### config.mk
export PLATFORM = ihp-sg13g2
export DESIGN_NAME = spi_ram_arbiter
export DESIGN_NICKNAME = d
export VERILOG_FILES = /design/src/rtl/spi_ram_arbiter_pkg.sv /design/src/rtl/spi_ram_arbiter_rr_arb2.sv /design/src/rtl/spi_ram_arbiter.sv
export SDC_FILE = /design/constraint.sdc
export NUM_CORES = 1
export LEC_CHECK = 0
export ABC_AREA = 1
export BUFFER_PORTS_ARGS = -buffer_cell sg13g2_buf_2
export CAP_MARGIN = 20
export CORE_MARGIN = 20
export CORE_UTILIZATION = 49
export DETAILED_ROUTE_END_ITERATION = 7
export GPL_TIMING_DRIVEN = 0
export PLACE_DENSITY = 0.78
export SYNTH_ARGS = -nofsm -noshare
export SYNTH_HDL_FRONTEND = slang
export SYNTH_SLANG_ARGS = --single-unit
### constraint.sdc
create_clock -name clk -period 2 [get_ports clk]
set_input_delay 0.1 -clock clk [delete_from_list [all_inputs] [get_ports clk]]
set_output_delay 0.1 -clock clk [all_outputs]
set_load 0.05 [all_outputs]
### src/rtl/spi_ram_arbiter_pkg.sv
// Shared types for the SPI RAM arbiter: FSM states, transfer types and master IDs.
package spi_ram_arbiter_pkg;

  typedef enum logic [1:0] {
    ST_IDLE  = 2'd0,
    ST_ISSUE = 2'd1,
    ST_WAIT  = 2'd2,
    ST_DONE  = 2'd3
  } arb_state_t;

  typedef enum logic {
    TYPE_RD = 1'b0,
    TYPE_WR = 1'b1
  } xfer_type_t;

  localparam logic MID_M0 = 1'b0;
  localparam logic MID_M1 = 1'b1;

endpackage

### src/rtl/spi_ram_arbiter_rr_arb2.sv
// Two-requester grant: a lone request wins; a tie goes to the master not served last,
// or always to M0 when fixed priority is selected.
module rr_arb2
  import spi_ram_arbiter_pkg::*;
(
  input  logic [1:0] req,
  input  logic       last,
  input  logic       fixed_prio,
  output logic       gnt
);

  always_comb begin
    gnt = MID_M0;
    case (req)
      2'b10:   gnt = MID_M1;
      2'b11:   gnt = fixed_prio ? MID_M0 : ~last;
      default: gnt = MID_M0;
    endcase
  end

endmodule

### src/rtl/spi_ram_arbiter.sv
// Shares one MappedSPIRAM port between the CPU (M0) and the DMA/boot loader (M1),
// serialising one RAM transaction at a time with a hung-RAM timeout.
module spi_ram_arbiter
  import spi_ram_arbiter_pkg::*;
#(
  parameter bit          FIXED_PRIO     = 1'b0,
  parameter int unsigned TIMEOUT_CYCLES = 4096,
  parameter logic [31:0] TO_RDATA       = 32'hDEAD_BEEF
) (
  input  logic        clk,
  input  logic        rst,
  input  logic [15:0] m0_addr,
  input  logic [15:0] m1_addr,
  input  logic [7:0]  m0_wdata,
  input  logic [7:0]  m1_wdata,
  input  logic        m0_rd,
  input  logic        m1_rd,
  input  logic        m0_wr,
  input  logic        m1_wr,
  output logic [31:0] m0_rdata,
  output logic [31:0] m1_rdata,
  output logic        m0_rbusy,
  output logic        m1_rbusy,
  output logic        m0_wbusy,
  output logic        m1_wbusy,
  output logic [15:0] ram_addr,
  output logic [7:0]  ram_wdata,
  output logic        ram_rd,
  output logic        ram_wr,
  input  logic        ram_rbusy,
  input  logic        ram_wbusy,
  input  logic [31:0] ram_rdata,
  output logic        timeout_err
);

  localparam bit          TO_EN   = (TIMEOUT_CYCLES != 0);
  localparam logic [31:0] TO_LAST = 32'(TIMEOUT_CYCLES) - 32'd1;

  function automatic logic [31:0] sat_inc(input logic [31:0] v);
    return (v == 32'hFFFF_FFFF) ? v : v + 32'd1;
  endfunction

  arb_state_t  state, state_nx;
  logic [1:0]  rd_in, wr_in, strobe, accept, pending, req;
  logic [15:0] addr_in   [2];
  logic [7:0]  wdata_in  [2];
  logic [15:0] addr_lat  [2];
  logic [7:0]  wdata_lat [2];
  xfer_type_t  type_lat  [2];
  logic        gnt_q, arb_gnt, last_grant, abort, set_abort, in_done, timeout_hit;
  logic [31:0] timer, rdata_nx;

  assign rd_in       = {m1_rd, m0_rd};
  assign wr_in       = {m1_wr, m0_wr};
  assign strobe      = rd_in | wr_in;
  assign addr_in[0]  = m0_addr;
  assign addr_in[1]  = m1_addr;
  assign wdata_in[0] = m0_wdata;
  assign wdata_in[1] = m1_wdata;
  assign in_done     = (state == ST_DONE);
  assign timeout_hit = TO_EN && (timer == TO_LAST);
  assign rdata_nx    = abort ? TO_RDATA : ram_rdata;

  // A strobe is taken when the master is idle, or when its own transaction retires this cycle.
  always_comb begin
    accept = '0;
    for (int i = 0; i < 2; i++)
      accept[i] = strobe[i] & (~pending[i] | (in_done & (gnt_q == 1'(i))));
  end

  assign req = pending | accept;

  assign m0_rbusy = m0_rd | (pending[0] & (type_lat[0] == TYPE_RD));
  assign m0_wbusy = m0_wr | (pending[0] & (type_lat[0] == TYPE_WR));
  assign m1_rbusy = m1_rd | (pending[1] & (type_lat[1] == TYPE_RD));
  assign m1_wbusy = m1_wr | (pending[1] & (type_lat[1] == TYPE_WR));

  rr_arb2 u_arb (
    .req        (req),
    .last       (last_grant),
    .fixed_prio (FIXED_PRIO),
    .gnt        (arb_gnt)
  );

  always_comb begin
    state_nx  = state;
    ram_rd    = 1'b0;
    ram_wr    = 1'b0;
    ram_addr  = '0;
    ram_wdata = '0;
    set_abort = 1'b0;
    unique case (state)
      ST_IDLE:  if (|req) state_nx = ST_ISSUE;
      ST_ISSUE: begin
        ram_rd    = (type_lat[gnt_q] == TYPE_RD);
        ram_wr    = (type_lat[gnt_q] == TYPE_WR);
        ram_addr  = addr_lat[gnt_q];
        ram_wdata = wdata_lat[gnt_q];
        state_nx  = ST_WAIT;
      end
      ST_WAIT: begin
        if (!ram_rbusy && !ram_wbusy) begin
          state_nx = ST_DONE;
        end else if (timeout_hit) begin
          state_nx  = ST_DONE;
          set_abort = 1'b1;
        end
      end
      ST_DONE:  state_nx = ST_IDLE;
      default:  state_nx = ST_IDLE;
    endcase
  end

  always_ff @(posedge clk) begin
    if (rst) begin
      state       <= ST_IDLE;
      pending     <= '0;
      last_grant  <= MID_M1;
      gnt_q       <= MID_M0;
      abort       <= 1'b0;
      timer       <= '0;
      timeout_err <= 1'b0;
      m0_rdata    <= '0;
      m1_rdata    <= '0;
    end else begin
      state <= state_nx;
      if (state == ST_IDLE && |req) gnt_q <= arb_gnt;
      if (state == ST_ISSUE) begin
        timer <= '0;
        abort <= 1'b0;
      end
      if (state == ST_WAIT) begin
        timer <= sat_inc(timer);
        if (set_abort) begin
          abort       <= 1'b1;
          timeout_err <= 1'b1;
        end
      end
      if (in_done) begin
        last_grant <= gnt_q;
        if (type_lat[gnt_q] == TYPE_RD) begin
          if (gnt_q == MID_M0) m0_rdata <= rdata_nx;
          else                 m1_rdata <= rdata_nx;
        end
      end
      for (int i = 0; i < 2; i++) begin
        if (accept[i])                          pending[i] <= 1'b1;
        else if (in_done && gnt_q == 1'(i))     pending[i] <= 1'b0;
      end
    end
  end

  // Request latches are data only; pending qualifies them.
  always_ff @(posedge clk) begin
    for (int i = 0; i < 2; i++) begin
      if (accept[i]) begin
        type_lat[i]  <= wr_in[i] ? TYPE_WR : TYPE_RD;
        addr_lat[i]  <= addr_in[i];
        wdata_lat[i] <= wdata_in[i];
      end
    end
  end

  for (genvar i = 0; i < 2; i++) begin : g_proto
    a_no_restrobe: assert property (@(posedge clk) disable iff (rst)
      !(strobe[i] && pending[i] && !(in_done && gnt_q == 1'(i))));
  end

endmodule

==> summary.md, run 1 <==
| Metric | Value |
|---|---|
| Status | finished, violations left |
| Failing checks | fanout limit, setup timing |
| Max cap viols | 0 |
| PortBufs | 181 |
| I/O pin cnt | 183 |
| Vias in the first global route | 8153 |
| TAP cells | 0 |
| Place WS | -973 ps |
| Worst hold-check path type | in2reg |
| Die area | 0.0425 mm2 |
| Row cnt | 43 |
| CP delay by family, top | simple AND/OR/NAND/NOR gates |
| DP Area | 0.0167 mm2 |
| Antenna cells | 0 |
| TritonCTS buffer count | 49 |
| CTS max path bufs | 3 |
| Commonest cells after routing, fill and taps aside | buf_2, buf_1, tiehi |
| Synth cell types | 25 |
| Metal2 Wirelength | 20500 um |
| Drt total wl | 40100 um |
| Initial antenna violation count | 0 |
| Syn_area_per_cell | 16.6 um2 |
| Die Span Y | 206 um |
| DR iter-0 viols | 512 |
| Pin count of the biggest net entering global routing | 17 |
| Reg clk slew, reported paths | 30 ps |
| Final Total Pwr | 8.97 mW |
| Setup crit start kind | flop |
| CP Data Arrival Time | 2750 ps |
| Fmax | 397 MHz |
| Total core area | 0.0269 mm2 |
| Vias per cell | 5.78 |
| Die Wd | 206 um |
| Share of cells above drive strength 1 | 23.1% |
| RSZ-0062 raised after global routing | yes |
| DRC violations left | 0 |
| Fin Hold WS | 63.9 ps |
| Commonest non-fill, non-tap cell in the layout | buf_2 |
| Metal4 WL | 3430 um |
| Total gr overflow | 0 |
| Critical path's slowest cell | dfrbpq_2 |
| Crit-path max FO | 8 |
| Worst EP required | 2230 ps |
| Max-fanout violation count | 1 |
| Post-route cell area | 0.0203 mm2 |
| Final count of hold timing violations | 0 |
| Critical Path End Type | flop |
| # setup viols final | 32 |
| Final min period | 2520 ps |
| Slew at the pin closest to its max-slew limit | 289 ps |
| Synth Register Bits | 155 |
| TritonCTS clock tree | built |
| Synth warnings | 1 |
| Worst-path cell chain | nand2_2 > nor3_2 > buf_1 > nand4_1 > nor3_2 > nand4_1 > nor3_2 > nand4_1 > nor3_2 > nand4_1 > nor3_2 > nand4_1 > nand2_2 > buf_8 > buf_16 > nand2_2 > a21oi_2 |
| Starting Density | 50.3% |
| Synthesized area | 0.0135 mm2 |
| Worst VDD drop | 0.0104 V |
| Bufs and invs on worst path | 3 |
| Slew Limit Fails | 0 |
| Metal3 wire length | 16100 um |
| Post-synthesis sequential area ratio | 56.1% |
| All-Layer GR Usage | 12.5% |
| PwrDens | 442 mW/mm2 |
| Crit path kind | reg2reg |
| WL per Instance | 28.4 um |
| GP Congestion | 0.544 |
| Leak | 600 nW |
| Total negative slack | -14860 ps |
| Setup ws final | -520 ps |
| Crit share post-route | 126% |
| Clock Sinks | 155 |
| Clk_skew | 15.0 ps |
| Finished Layout Cells | 1411 |
| Routed Antenna Nets | 0 |
| Dpl cells | 1204 |
| First-pass GRT wire length | 59500 um |
| Clock Root Buffer | buf_8 |
| Worst skew pair latency | 370 ps |
| Area Overhead vs Synth | 49.8% |
| Mapped Cells | 817 |
| Worst rel slew slack | 88.5% |
| Finished Core Util | 75.3% |
| H-tree levels | 5 |
| DR vias | 8151 |
| # nets final | 1496 |
| Drt pass-1 iters | 5 |
| Detailed placer's ending HPWL | 25100 um |
| CP max stage delay | 190 ps |
==> cell usage after synthesis <==
master	count	area [um2]
dfrbpq_1	155	7590
nor2_1	98	711
o21ai_1	92	835
inv_1	77	419
a21oi_1	76	689
nor3_1	58	526
buf_1	50	363
nand2_1	50	363
nand2_2	32	348
nand3_1	31	281
a21oi_2	30	435
mux2_1	24	435
nand2b_1	13	118
nand4_1	8	87.1
nor3_2	5	81.6
nor4_1	5	54.4
buf_8	3	70.8
a21o_1	2	25.4
xnor2_1	2	29.0
and2_1	1	9.07
and3_1	1	12.7
buf_4	1	14.5
nand3b_1	1	12.7
tiehi	1	7.26
xor2_1	1	14.5
==> worst paths after layout <==
check / from / endpoint / slack, ps / depth (start not counted)
hold reg to reg: wdata_lat[0][0] / wdata_lat[0][0] / 290 / 2
hold / removal: ram_wbusy / state[0] / 60 / 4
setup / recovery: timer[1] / timer[4] / -520 / 17
setup reg to reg: timer[1] / timer[4] / -520 / 17
==> timing repair <==
item	in CTS	in global routing
resized for setup	19	13
hold buffers	83	0
setup buffers	84	21
pin swaps	15	17
hold endpoints to repair	115	0
endpoints found under the setup margin	32	74
==> power breakdown <==
part / switching [mW] / total (mW) / internal [mW]
Combinational: 0.615 / 1.02 / 0.402
Sequential: 0.0653 / 4.48 / 4.42
Clock: 1.09 / 3.47 / 2.38
==> worst register-to-register path: stages, from the launching register on <==
cell and delay, ps:
dfrbpq_2 190, nand2_2 70, nor3_2 130, buf_1 110, nand4_1 170, nor3_2 120, nand4_1 180, nor3_2 140
nand4_1 170, nor3_2 110, nand4_1 190, nor3_2 150, nand4_1 180, nand2_2 150, buf_8 120, buf_16 80
nand2_2 60, a21oi_2 90
==> kinds of logic (layout without fill, tap and decap cells) <==
family / Yosys count / count (layout) / share of synthesized area, %
xor+xnor: 3 / 3 / 0.322
buf+inv: 131 / 571 / 6.41
flops: 155 / 155 / 56.1
mux: 24 / 24 / 3.22
compound gates: 200 / 200 / 14.7
simple gates: 303 / 303 / 19.2
other cells: 1 / 155 / 0.0536
==> layout make-up <==
type	instances	area [um2]
Fill cell	1058	6640
Clock inverter	5	27.2
Tie cell	155	1120
Multi-Input combinational cell	530	5090
Buffer	54	448
Clock buffer	49	1500
Sequential cell	155	7600
Inverter	77	423
Timing Repair Buffer	386	4060
==> registers in the layout, indices dropped and copies added (netlist names), named ones only <==
name and cells:
timeout_err 1, addr_lat 32, gnt_q 1, type_lat 2, m1_rdata 32, last_grant 1, abort 1, timer 32
pending 2, wdata_lat 16, m0_rdata 32, state 2
==> routing by layer <==
| layer | part of all wire (%) | global-route usage, % |
|---|---|---|
| Metal2 | 51 | 32.3 |
| Metal5 | 0.092 | 0 |
| Metal3 | 40 | 17.6 |
| Metal4 | 8.6 | 1.84 |
Note: power is estimated with default switching activity, not from simulation.
==> run 2: changes to the inputs <==
Settings changed: ABC_AREA 1 to 0, CORE_UTILIZATION 49 to 50.
==> run 2 against run 1 <==
Net effect: the run ends with fanout limit unresolved; synthesized cell count grew 3.4%; critical path depth shrank 8; fmax grew 38%; register-to-register slack gained 700 ps; critical path type unchanged; highest routed layer unchanged.
==> summary.md, run 2 <==
| Metric | Value |
|---|---|
| FF-to-FF path depth | 9 (-8) |
| H-tree levels | 5 (unchanged) |
| Cell count along the critical path | 9 (-8) |
| Share of cells above drive strength 1 | 18.3% (-4.8 points) |
| Drt pass-1 iters | 5 (unchanged) |
| Crit-path max FO | 8 (unchanged) |
| Sw Share | 18.9% (-0.89 points) |
| CP Data Arrival Time | 2070 ps (-680 ps) |
| Post-synth top flop | dfrbpq_1 |
| Crit share post-route | 91.0% (-35 points) |
| CTS max path bufs | 3 (unchanged) |
| Final Total Pwr | 8.80 mW (-1.9%) |
| TAP cells | 0 (unchanged) |
| Setup ws final | 179 ps (+699 ps) |
| RR Startpoint | state[1] |
| Clock share of power | 39.5% (+0.8 points) |
| RSZ-0062 raised after global routing | no |
| WL per Instance | 28.2 um (-0.80%) |
| Clock Sinks | 155 (unchanged) |
| First-pass GRT wire length | 57800 um (-3.0%) |
| Setup crit start kind | flop |
| Biggest area consumer among synthesized cells | dfrbpq_1 |
| CP delay by family, top | buffers and inverters |
| Synth Register Bits | 155 (unchanged) |
| Reg-to-Reg End | addr_lat[0][3] |
| Place WS | 245 ps (+1220 ps) |
| Synthesized area | 0.0142 mm2 (+4.8%) |
| Syn_area_per_cell | 16.8 um2 (+1.3%) |
| Status | finished, violations left |
| Pin count of the biggest net entering global routing | 17 (unchanged) |
| Metal4 WL | 2760 um (-20%) |
| Die area | 0.0434 mm2 (+2.2%) |
| Antenna cells | 0 (unchanged) |
| DR iter-0 viols | 529 (+3.3%) |
| PortBufs | 182 (+0.55%) |
| I/O pin cnt | 183 (unchanged) |
| Most common cell in the netlist | dfrbpq_1 |
| Worst skew pair latency | 370 ps (about the same) |
| Synth top cells by count | dfrbpq_1, nor3_1, nand2_1 |
| Post-synthesis simple-gate area fraction | 27.1% (+7.9 points) |
| CP most frequent cell | buf_1 |
| Total negative slack | 0 ps (+14860 ps) |
| Bufs and invs on worst path | 5 (+2) |
| # setup viols final | 0 (-100%) |
| Int Pwr | 7.14 mW (-0.78%) |
| Max-fanout violation count | 1 (unchanged) |
| DR vias | 8124 (-0.33%) |
| Final min period | 1820 ps (-699 ps) |
| Clock Root Buffer | buf_8 |
| Worst rel slew slack | 81.6% (-6.9 points) |
| Critical path's slowest cell | buf_1 |
| GP Congestion | 0.537 (-1.3%) |
| Total core area | 0.0273 mm2 (+1.4%) |
| Share of the synthesized area in the top cell type | 53.5% (-2.6 points) |
| Vias per cell | 5.92 (+2.4%) |
| Starting Density | 51.9% (+1.6 points) |
| Multiplexer share of the synthesized area | 6.78% (+3.6 points) |
| Failing checks | fanout limit |
| Logic pwr share | 9.8% (-1.5 points) |
| Area contributors post-synth | dfrbpq_1, nor3_1, mux2_1, a21oi_1, nand2_1 |
| Row cnt | 43 (unchanged) |
| Worst hold stages | 3 (-1) |
| Metal2 Wirelength | 20400 um (-0.27%) |
| Worst EP required | 2240 ps (about the same) |
| CP max stage delay | 290 ps (+100 ps) |
| Slew at the pin closest to its max-slew limit | 461 ps (+172 ps) |
| Crit path kind | reg2reg |
| Worst hold-check path type | in2reg |
| Initial antenna violation count | 0 (unchanged) |
| Compound-Gate Fraction of Synth Area | 7.49% (-7.2 points) |
| Detailed placer's ending HPWL | 27600 um (+9.7%) |
| Main combinational cell family by area after synthesis | simple AND/OR/NAND/NOR gates |
| Synth cell types | 31 (+24%) |
| Slew Limit Fails | 0 (unchanged) |
| TritonCTS clock tree | built |
| Worst VDD drop | 0.0116 V (+11%) |
| Max cap viols | 0 (unchanged) |
| Commonest non-fill, non-tap cell in the layout | buf_2 |
| Critical Path End Type | flop |
| Fmax | 549 MHz (+38%) |
| DRC violations left | 0 (unchanged) |
| Synth warnings | 1 (unchanged) |
| Post-synthesis xor/xnor area fraction | 0% (-0.32 points) |
| Worst-path cell chain | buf_2 > buf_1 > nand2_1 > o21ai_1 > inv_1 > nor2_2 > buf_1 > buf_1 > mux2_1 |
| TritonCTS buffer count | 49 (unchanged) |
| Switch Pwr | 1.66 mW (-6.3%) |
| Reg clk slew, reported paths | 30 ps (about the same) |
| Metal3 wire length | 15400 um (-4.4%) |
| Hold EP | timer[5] |
| Layout fillers | 1128 (+6.6%) |
| Post-synthesis sequential area ratio | 53.5% (-2.6 points) |
| Hold Startpoint | rst |
| # nets final | 1458 (-2.5%) |
| All-Layer GR Usage | 11.8% (-0.63 points) |
| Sequential Power Share | 50.7% (+0.7 points) |
| Mapped Cells | 845 (+3.4%) |
| Reg-to-reg slack, setup | 180 ps (+700 ps) |
| Commonest cells after routing, fill and taps aside | buf_2, dfrbpq_1, tiehi |
| Routed Antenna Nets | 0 (unchanged) |
| Drt total wl | 38700 um (-3.5%) |
| Fin Hold WS | 55.0 ps (-8.96 ps) |
| PwrDens | 434 mW/mm2 (-1.8%) |
| Vias in the first global route | 7796 (-4.4%) |
| Total gr overflow | 0 (unchanged) |
| Area Overhead vs Synth | 42.9% |
| Die Span Y | 208 um (+1.1%) |
| Leak | 608 nW (+1.4%) |
| Clk_skew | 9.60 ps (-5.39 ps) |
| Die Wd | 208 um (+1.1%) |
| Final count of hold timing violations | 0 (unchanged) |
| Setup Buffers After CTS | 0 (-100%) |
[run 2: area by class of cell]
type	count	area, um2	share of cell area, %
sequential	155	7590	37.5
buffer	76	622	3.07
timing repair buffer	320	3440	17.0
multi-input combinational	597	5870	29.0
inverter	16	87.1	0.430
tie	155	1120	5.55
clock buffer	49	1500	7.42
clock inverter	5	27.2	0.134
[run 2: worst reg2reg max path: cells and delay by family, from the launching register on]
kind	cells	stage delay, ps
buffers and inverters	5	770
AO/OA/AOI/OAI	1	220
flip-flops	1	170
multiplexers	1	230
AND/OR/NAND/NOR	2	310
[run 2: logic make-up after synthesis]
| group | count (synthesis) |
|---|---|
| buf+inv | 92 |
| mux | 53 |
| flops | 155 |
| compound gates | 112 |
| simple gates | 432 |
| other cells | 1 |
[run 2: routing by layer]
layer / track usage [%] / share of wire, %
Metal5: 0 / 0.20
Metal2: 31.6 / 53
Metal3: 16.6 / 40
Metal4: 0.989 / 7.1
[run 2: how the worst max path moves through the flow]
stage | startpoint | to | slack, ps
final | state[1] | addr_lat[0][3] | 180
after global routing | state[1] | addr_lat[0][3] | 10
after CTS | state[1] | ram_wdata[5] | 70
after detailed placement | timer[28] | timer[6] | 240
after global placement | timer[1] | timer[28] | 370
after floorplan | timer[1] | timer[28] | 590
[run 2: through the flow]
step	instance area, um2	instances	utilization (%)
2_1_floorplan	15300	999	-
3_3_place_gp	17000	1181	62.1
3_5_place_dp	17300	1233	63.5
4_1_cts	20300	1373	74.2
5_1_grt	20300	1373	74.2
6_report	20300	1373	74.2
[run 2: power groups by stage]
stage | logic (mW) | registers [mW] | clock network (mW)
global placement | 0.681 | 4.48 | 0
global route | 0.923 | 4.47 | 3.65
detailed placement | 0.722 | 4.49 | 0
CTS | 0.838 | 4.46 | 3.48
floorplan | 0.437 | 4.50 | 0
finish | 0.863 | 4.46 | 3.48
[run 2: timing repair]
action	CTS	global route
hold buffers	86	0
endpoints found under the setup margin	0	8
gates resized for setup	0	2
hold endpoints to repair	116	0
==> run 3: changes to the inputs <==
Settings changed: BUFFER_PORTS_ARGS -buffer_cell sg13g2_buf_2 to -buffer_cell sg13g2_buf_4.
==> run 3 against run 2 <==
Net effect: the run still ends with fanout limit unresolved; worst hold slack got worse by 40 ps; critical endpoint is now ram_wdata[4]; sequential power barely moved; cell count barely moved; clock skew barely moved; largest power group unchanged; first-iteration DRC count rose by 16%.
==> summary.md, run 3 (synthesis results as in run 2) <==
| Metric | Value |
|---|---|
| Status | finished, violations left |
| Failing checks | fanout limit |
| TAP cells | 0 (unchanged) |
| Worst skew pair latency | 370 ps (about the same) |
| Total core area | 0.0273 mm2 (unchanged) |
| H-tree levels | 5 (unchanged) |
| Place WS | 220 ps (-24.4 ps) |
| Die Wd | 208 um (unchanged) |
| GP Congestion | 0.539 (+0.28%) |
| Row cnt | 43 (unchanged) |
| DRC violations left | 0 (unchanged) |
| Initial antenna violation count | 0 (unchanged) |
| Total gr overflow | 0 (unchanged) |
| Worst hold-check path type | in2reg |
| Die Span Y | 208 um (unchanged) |
| Max-fanout violation count | 1 (unchanged) |
| Setup crit start kind | flop |
| Max cap viols | 0 (unchanged) |
| Dpl cells | 1233 (unchanged) |
| Slew Limit Fails | 0 (unchanged) |
| Final Total Pwr | 8.86 mW (+0.61%) |
| TritonCTS clock tree | built |
| Critical Path End Type | output pin |
| Detailed placer's ending HPWL | 27800 um (+0.88%) |
| Area Overhead vs Synth | 49.9% |
| Vias in the first global route | 7921 (+1.6%) |
| TritonCTS buffer count | 49 (unchanged) |
| Worst rel slew slack | 83.5% (+1.9 points) |
| Layout fillers | 1081 (-4.2%) |
| DR vias | 8107 (-0.21%) |
| Worst VDD drop | 0.0112 V (-3.4%) |
| Reg clk slew, reported paths | 30 ps (about the same) |
| Worst EP required | 1900 ps (-340 ps) |
| Crit path kind | reg2out |
| Finished Layout Cells | 1372 (-0.073%) |
| Fmax | 543 MHz (-1.1%) |
| Pin count of the biggest net entering global routing | 17 (unchanged) |
| CP Data Arrival Time | 1740 ps (-330 ps) |
| Die area | 0.0434 mm2 (unchanged) |
| Finished Core Util | 77.8% (+3.6 points) |
| Antenna cells | 0 (unchanged) |
| RSZ-0062 raised after global routing | no |
| Share of cells above drive strength 1 | 18.5% (+0.23 points) |
| All-Layer GR Usage | 12.3% (+0.42 points) |
| Commonest non-fill, non-tap cell in the layout | buf_4 |
| Clock Root Buffer | buf_8 |
| Routed Antenna Nets | 0 (unchanged) |
| Vias per cell | 5.91 (-0.14%) |
| Drt pass-1 iters | 5 (unchanged) |
| Total negative slack | 0 ps (unchanged) |
| Final min period | 1840 ps (+20.7 ps) |
| # nets final | 1457 (-0.069%) |
| Setup ws final | 158 ps (-20.7 ps) |
| WL per Instance | 29.1 um (+3.2%) |
| Crit share post-route | 92.1% (+1.0 points) |
| PortBufs | 182 (unchanged) |
| Clk_skew | 9.79 ps (+0.182 ps) |
| Commonest cells after routing, fill and taps aside | buf_4, dfrbpq_1, tiehi |
| CTS max path bufs | 3 (unchanged) |
| Crit-path max FO | 8 (unchanged) |
| DR iter-0 viols | 616 (+16%) |
| # setup viols final | 0 (unchanged) |
| First-pass GRT wire length | 59700 um (+3.3%) |
| Clock Sinks | 155 (unchanged) |
| Leak | 571 nW (-6.1%) |
| Slew at the pin closest to its max-slew limit | 413 ps (-47.7 ps) |
| Setup Buffers After CTS | 0 (unchanged) |
| I/O pin cnt | 183 (unchanged) |
| Starting Density | 51.9% (unchanged) |
| Final count of hold timing violations | 0 (unchanged) |
| Drt total wl | 39900 um (+3.2%) |
| PwrDens | 417 mW/mm2 (-4.1%) |
==> run 3: cell types whose count changed in the layout (fill, tap and decap cells not counted) <==
cell	before	now
buf_4	1	183
nor3_2	1	2
dlygate4sd3_1	86	85
nor3_1	125	124
buf_1	114	112
buf_2	192	12
==> run 3: per-layer routing <==
metal | wire, um | global-route usage (%) | part of all wire (%) | vias up
Metal1 | - | - | - | 3952
Metal2 | 21700 | 33.2 | 54 | 3764
Metal3 | 15800 | 17.0 | 40 | 387
Metal4 | 2300 | 0.660 | 5.8 | 4
Metal5 | 51 | 0 | 0.13 | -
==> run 3: worst paths after layout <==
path	startpoint	end	slack, ps	cells after the start
worst max-delay path	state[1]	ram_wdata[4]	160	9
worst min-delay path	m0_rd	pending[0]	10	3
worst max register to register	timer[1]	timer[16]	190	10
worst min register to register	timeout_err	timeout_err	290	2
==> run 3: per-stage QoR <==
stage                     hold WS [ps]  cell area (um2)
after floorplan                    224            15300
after global placement             285            17900
after detailed placement           290            18300
after CTS                         1.20            21200
after global routing              11.8            21300
final                             14.7            21300
==> run 3: timing repair <==
action,4_1_cts,5_1_grt
endpoints found under the hold margin,114,0
hold buffers,85,0
resized for setup,0,5
endpoints found under the setup margin,0,15
==> run 3: final cells by class <==
class                   instances  area [um2]  area share [%]
plain buffers                  76         622            2.93
clock buffers                  49        1500            7.08
clock inverters                 5        27.2           0.128
inverters                      16        87.1           0.410
multi-input cells             597        5880            27.7
flip-flops and latches        155        7590            35.7
tie cells                     155        1120            5.29
repair buffers                319        4410            20.8
==> run 3: power breakdown <==
part,total [mW],switching (mW),internal (mW)
Clock,3.45,1.07,2.38
Sequential,4.46,0.0676,4.39
Combinational,0.944,0.504,0.440
==> run 3: worst max-delay path: stages, from the launching register on <==
cell and delay (ps):
dfrbpq_1 160, buf_2 70, buf_1 140, nand2b_1 150, buf_1 150, buf_2 150
buf_1 130, buf_2 150, a21oi_1 120, buf_4 160
